--- src/rtl/brev_block_ctrl.sv ---
// brev_block_ctrl: collects DEPTH words per block into a bank of registers and
// drains them through one shared combinational bit-reversal stage.
//   Mode 0 reverses the whole DEPTH*WIDTH-bit block.
//   Mode 1 reverses each word and keeps word order.
// Optional feature, macro BREVCTRL_PINGPONG_EN: two banks, so one bank fills
// while the other drains. Without it there is a single bank, and the fill side
// stalls for the whole drain.
module brev_block_ctrl #(
    parameter int WIDTH = 32,
    parameter int DEPTH = 4
) (
    input  logic             clk,
    input  logic             reset_n,
    input  logic             InValid,
    output logic             InReady,
    input  logic [WIDTH-1:0] InData,
    input  logic             InMode,
    output logic             OutValid,
    input  logic             OutReady,
    output logic [WIDTH-1:0] OutData,
    output logic             OutLast,
    input  logic             Flush,
    output logic             Busy
);

    localparam int AW = (DEPTH > 1) ? $clog2(DEPTH) : 1;
    localparam logic [AW-1:0] LAST_IDX = AW'(DEPTH - 1);

`ifdef BREVCTRL_PINGPONG_EN
    localparam int NB = 2;
    localparam int MW = AW + 1;
`else
    localparam int NB = 1;
    localparam int MW = AW;
`endif

    // Bank storage, flattened as {bank, index}. Data is never reset.
    logic [WIDTH-1:0] mem [NB*DEPTH];

    logic [NB-1:0] full;
    logic [NB-1:0] mode;
    logic [AW-1:0] wr_cnt;
    logic [AW-1:0] rd_cnt;
    logic [AW-1:0] rd_idx;
    logic [MW-1:0] wr_addr;
    logic [MW-1:0] rd_addr;
    logic          wr_full;
    logic          rd_full;
    logic          rd_mode;
    logic          in_fire;
    logic          out_fire;

`ifdef BREVCTRL_PINGPONG_EN
    logic wr_bank;
    logic rd_bank;

    assign wr_full = full[wr_bank];
    assign rd_full = full[rd_bank];
    assign rd_mode = mode[rd_bank];
    assign wr_addr = {wr_bank, wr_cnt};
    assign rd_addr = {rd_bank, rd_idx};
`else
    assign wr_full = full[0];
    assign rd_full = full[0];
    assign rd_mode = mode[0];
    assign wr_addr = wr_cnt;
    assign rd_addr = rd_idx;
`endif

    // Mirror a word end to end: bit i lands at bit WIDTH-1-i.
    function automatic logic [WIDTH-1:0] bit_rev(input logic [WIDTH-1:0] x);
        logic [WIDTH-1:0] r;
        r = '0;
        for (int i = 0; i < WIDTH; i++) begin
            r[WIDTH-1-i] = x[i];
        end
        return r;
    endfunction

    // Block reversal reads the entries from the top down. DEPTH is a power of
    // two, so DEPTH-1-rd_cnt is simply the bitwise complement of rd_cnt.
    assign rd_idx = rd_mode ? rd_cnt : ~rd_cnt;

    // A Flush cycle discards any handshake that would otherwise happen.
    assign in_fire  = InValid && !wr_full && !Flush;
    assign out_fire = OutReady && rd_full && !Flush;

    // Handshake outputs and the shared reversal stage; OutData is zero when idle.
    always_comb begin
        InReady  = !wr_full;
        OutValid = rd_full;
        OutLast  = rd_full && (rd_cnt == LAST_IDX);
        OutData  = rd_full ? bit_rev(mem[rd_addr]) : '0;
        Busy     = (|full) || (wr_cnt != '0);
    end

    // Counters, Full flags, per-bank mode and bank pointers.
    always_ff @(posedge clk or negedge reset_n) begin
        if (!reset_n) begin
            wr_cnt  <= '0;
            rd_cnt  <= '0;
            full    <= '0;
            mode    <= '0;
`ifdef BREVCTRL_PINGPONG_EN
            wr_bank <= 1'b0;
            rd_bank <= 1'b0;
`endif
        end else if (Flush) begin
            wr_cnt  <= '0;
            rd_cnt  <= '0;
            full    <= '0;
            mode    <= '0;
`ifdef BREVCTRL_PINGPONG_EN
            wr_bank <= 1'b0;
            rd_bank <= 1'b0;
`endif
        end else begin
            // Fill and drain never touch the same bank in one cycle: filling
            // needs that bank empty, draining needs it full.
            if (in_fire) begin
                wr_cnt <= wr_cnt + 1'b1;
`ifdef BREVCTRL_PINGPONG_EN
                if (wr_cnt == '0) begin
                    mode[wr_bank] <= InMode;
                end
                if (wr_cnt == LAST_IDX) begin
                    full[wr_bank] <= 1'b1;
                    wr_bank       <= ~wr_bank;
                end
`else
                if (wr_cnt == '0) begin
                    mode[0] <= InMode;
                end
                if (wr_cnt == LAST_IDX) begin
                    full[0] <= 1'b1;
                end
`endif
            end
            if (out_fire) begin
                rd_cnt <= rd_cnt + 1'b1;
                if (rd_cnt == LAST_IDX) begin
`ifdef BREVCTRL_PINGPONG_EN
                    full[rd_bank] <= 1'b0;
                    rd_bank       <= ~rd_bank;
`else
                    full[0] <= 1'b0;
`endif
                end
            end
        end
    end

    // Capture accepted input words into the current fill bank.
    always_ff @(posedge clk) begin
        if (in_fire) begin
            mem[wr_addr] <= InData;
        end
    end

endmodule

--- config.mk ---
export PLATFORM = asap7
export DESIGN_NAME = brev_block_ctrl
export DESIGN_NICKNAME = d
export VERILOG_FILES = /design/src/rtl/brev_block_ctrl.sv
export SDC_FILE = /design/constraint.sdc
export NUM_CORES = 1
export LEC_CHECK = 0
export BUFFER_PORTS_ARGS = -buffer_cell BUFx3_ASAP7_75t_R
export CELL_PAD_IN_SITES_DETAIL_PLACEMENT = 1
export CELL_PAD_IN_SITES_GLOBAL_PLACEMENT = 2
export CORE_ASPECT_RATIO = 1.75
export CORE_UTILIZATION = 40
export CORNER = TC
export CTS_BUF_LIST = BUFx16f_ASAP7_75t_R
export DETAILED_ROUTE_END_ITERATION = 8
export MAX_ROUTING_LAYER = M5
export PLACE_DENSITY_LB_ADDON = 0.1
export SYNTH_ARGS = -nofsm -noshare
export SYNTH_HDL_FRONTEND = slang
export SYNTH_SLANG_ARGS = --single-unit
--- constraint.sdc ---
# times in ps, capacitances in fF
create_clock -name clk -period 290 [get_ports clk]
set_input_delay 29 -clock clk [delete_from_list [all_inputs] [get_ports clk]]
set_output_delay 29 -clock clk [all_outputs]
set_load 2 [all_outputs]
**Word-level counts from Yosys, hierarchy flattened**

Memories as Yosys holds them, arrays and structs flattened.
Cells that the tools add are included.

- Add/subtract/negate cells: 2
- Bitwise operators: 1
- Equality and inequality tests: 2
- Multiplexer cells: 16
- Reductions and logical operators: 14

Operators with widths:

| cell | number |
|---|---|
| $mux 32 | 1 |
| $mux 1 | 10 |
| $mux 2 | 5 |
| $reduce_bool 2->1 | 4 |
| $logic_and 1x1->1 | 5 |
| $add 2x1->2 const B | 2 |
| $eq 2x2->1 const B | 2 |
| $logic_not 1->1 | 2 |
| $logic_not 2->1 | 1 |
| $not 2->2 | 1 |
| $reduce_and 2->1 | 1 |
| $logic_or 1x1->1 | 1 |

- Bits in registers: 6
- Output and inout bits: 36
- Memory bits (writable): 128
- Word-level logic and storage cells: 40
- Memories kept: 1
- Input port bits: 38

Memory list:

| memory | depth | bits a word | read ports | clocked after Yosys merged registers in | wr ports | RTL line | text |
|---|---|---|---|---|---|---|---|
| mem | 4 | 32 | 1 | 0 | 1 | 38 | `logic [WIDTH-1:0] mem [NB*DEPTH];` |

**Depth between registers and ports, before layout**

- Word-level depth: 7
- Depth in mapped cells: 7
- Mapped depth without buffers: 5

**Worst setup path before layout**

No wires, ideal clock.

- Path type: reg2out
- From: reg rd_cnt[1]
- To: out OutData[11]
- Path slack: 34.9 ps
- Stages on the path, launching flop included: 8
- Path buffers: 2
- Data required time: 261.0 ps
- Data arrival time: 226.1 ps
- Path through: DFFASRHQNx1 -> INVx2 -> NAND2x1 -> OA21x2 -> BUFx6f -> BUFx12f -> OAI22x1 -> AO32x2

- Word-level cells in the longest chain between the ends: 4

Ends and longest elaborated chain:

| element | RTL line | text |
|---|---|---|
| from (decl) | 43 | `logic [AW-1:0] rd_cnt;` |
| from (signal assigned) | 140 | `rd_cnt <= rd_cnt + 1'b1;` |
| $not 2->2 | 82 | `assign rd_idx = rd_mode ? rd_cnt : ~rd_cnt;` |
| $mux 2 * | 82 |  |
| $mem_v2 4x32 * | n/a |  |
| $mux 32 * | 93 | `OutData = rd_full ? bit_rev(mem[rd_addr]) : '0;` |
| to (decl) | 20 | `output logic [WIDTH-1:0] OutData,` |

Every way passes the cells marked *; elsewhere a longest branch is shown, timed or not.

**Worst setup path in the final report**

- From: reg mode
- To: out OutData[11]

- Word-level cells in the longest chain between the ends: 3

Ends and longest elaborated chain:

| element | RTL line | text |
|---|---|---|
| from (decl) | 41 | `logic [NB-1:0] mode;` |
| $mux 2 | 82 |  |
| $mem_v2 4x32 | n/a |  |
| $mux 32 | 93 |  |

Every way passes these cells.

==> impl_results.md <==
- Outcome: finished with violations
- Failing checks: setup timing
- Slack of the critical path: -52.46 ps
- Synth Register Bits: approximately 130
- M2 WL: ~730 µm
- Critical Path AT: approximately 310 ps
- # Max-Cap Violations: 0
- Type of origin of the critical path: flop
- All-Layer GR Usage: 0.1140
- Vias per Instance: roughly 6.5
- Via Count: slightly below 6k
- Setup Skew: 7.641 ps
- Final Cell Area: 107.5 µm²
- Final hold violations: 0
- Headroom to the max-slew limit: 0.6854
- Final Util: 0.4972
- Most frequent cells after synthesis: 130 x AO21x1, 128 x DFFHQNx1, 127 x NOR2x1
- Gate count after technology mapping: roughly 610
- DR WL M4: approximately 96 µm
- Top cell type's share of synthesized area: 0.4284
- Most common cell in the synthesized netlist: AO21x1
- Post-Syn Area: 87.13 µm²
- CTS Buf Count: 17
- Hold path depth: 3
- Worst EP required: roughly 260 ps
- # nets final: 773
- Reg2reg setup slack: between 30 and 40 ps
- Area Overhead vs Synth: 23.41%
- Total placed cells including tap cells: 814
- Chip width: 13.16 µm
- CTS tree: done
- Pin slew with the least headroom to its limit: between 100 and 150 ps
- Critical Path Fanout Max: 14
- Initial Util: 0.4029
- CTS root buffer: BUFx16f
- Synth Warn #: 1
- Fmax: between 2000 and 3000 MHz
- Die Span Y: roughly 22 µm
- Hpwl dp: approximately 1200 µm
- Cell Count, Final, Fillers Out: approximately 890
- Routability Congestion: between 0.5 and 0.6
- Max clock buf depth: 2
- Routed wl M3: approximately 1100 µm
- Post-synthesis sequential area ratio: 0.4545
- Starting DRT DRC Count: 93
- Die area: roughly 280 µm²
- Antenna Violating Nets Remaining: 0
- Critical Path Sink Type: output pin
- Slew Limit Fails: 0
- Core ar.: roughly 220 µm²
- Final WL: between 1500 and 2000 µm
- Post-synth top area cell: DFFHQNx1
- Post-synth cell types: 27
- Setup CP Type: reg2out
- ANT cells: 0
- Average wire per standard cell: 2.184 µm
- Pwr/cell area: 19260 mW/mm²
- Fillcell total: ~1.4k
- Port bufs: 73
- Fin crit share: 1.181
- Syn avg cell area: roughly 0.14 µm²
- # rows: 72
- Top post-synthesis cells by area: DFFHQNx1 43%, AO21x1 13%, NOR2x1 13%
- Post-layout minimum cycle time: ~340 ps
- Final-report setup violation count: 32
- Static Leak: 101.9 nW
- Worst VDD drop: 10290 µV
- # IOs: 74
- Dpl cell area: ~95 µm²
- Class of the worst hold path: in2reg
- First-pass GRT wire length: around 3000 µm
- Total Power: 2.071 mW
- CTS sink cnt: about 130
- Clk slew on worst S/H paths: between 10 and 15 ps
- Pin count of the biggest net entering global routing: 37
- Worst R2R Path Depth: 5
- Hold slack: 3.847 ps
- Top_reg_cell synth: DFFHQNx1
- Remaining Overflow, GRT: 0
- RSZ-0062 raised after global routing: true
- Share of cells above drive strength 1: 0.3048
- Vias in the first global route: between 6k and 7k
- First-pass detailed-route iteration total: 3
- FFs w/ async S/R, synth: 0.04478
- DRC: 0
- CTS H-tree lvls: 4
- Skew-Pair Late Insertion Delay: between 60 and 70 ps
[power breakdown]
group	leakage, nW	switching, mW	total (mW)	internal [mW]
Combinational	61.5	0.155	0.392	0.238
Clock	10.3	0.247	0.702	0.456
Sequential	30.2	0.145	0.977	0.832
Total	102	0.546	2.07	1.52
[layout by cell type, fill, tap and decap left out, drive strengths merged]
master	count
OAI22	32
AND5	4
AO32	32
TIEHI	6
AND2	3
OA21	5
OR3	4
NAND2	69
AO21	130
XNOR2	2
DFFHQN	128
DFFASRHQN	6
NOR3	1
XOR2	1
BUF	165
INV	26
NOR2	127
OA211	2
AOI21	1
AND3	4
[flip-flops by register name (all words and copies together), names as in the netlist]
signal,cells
mode,1
OutValid,1
rd_cnt,2
wr_addr,2
mem,128
[worst paths after layout]
path	startpoint	end
setup reg to reg	OutValid	mem[2][10]
max in group asynchronous	reset_n	rd_cnt[0]
hold reg to reg	mem[1][21]	mem[1][21]
min in group asynchronous	reset_n	wr_addr[1]
setup / recovery	mode	OutData[11]
hold / removal	InValid	wr_addr[0]
[per-layer routing]
metal  share of wire  up-vias  GRT usage
M6                 0        0          -
M1                 -     2347          -
M7                 0        -          -
M2              0.38     3229     0.1699
M3              0.54      191     0.1979
M4             0.049       59    0.02590
M5             0.034        0    0.02945
[timing repair]
item                                    4_1_cts  5_1_grt
setup buffers                                 7        1
gates resized for setup                      19       11
endpoints found under the setup margin       32       32
hold buffers                                 37        0
gates cloned                                  1        0
hold endpoints to repair                    134        0
pin swaps                                     1        1
[critical path, cell delays in order (launching register included)]
cell         delay, ps
DFFASRHQNx1         75
INVx2               20
OR3x1               19
OA21x2              33
BUFx12f             26
OAI22x1             13
AO32x2              41
BUFx6f              20
[through the flow]
stage          setup WS, ps  TNS [ps]
2_1_floorplan         34.86         0
3_3_place_gp          11.03         0
3_5_place_dp          5.616         0
4_1_cts              -52.03     -1589
5_1_grt              -63.72     -1947
6_report             -52.46     -1614
[area by class of cell]
type                            instances  area (µm²)  share of cell area
Tap cell                              144       4.199             0.03905
Clock inverter                         13      0.7290            0.006780
Tie cell                                6      0.2624            0.002441
Clock buffer                           19       6.094             0.05668
Multi-Input combinational cell        417       41.00              0.3813
Inverter                               13      0.6707            0.006237
Timing Repair Buffer                  146       14.97              0.1393
Sequential cell                       134       39.60              0.3683
[logic make-up after synthesis]
kind of cell,Yosys count,share of synthesized area
buffers and inverters,62,0.07463
AO/OA/AOI/OAI,202,0.2418
XOR/XNOR,3,0.005522
AND/OR/NAND/NOR,212,0.2231
flip-flops,134,0.4545
other,1,0.0005020
Power figures use the tool's default switching activity.
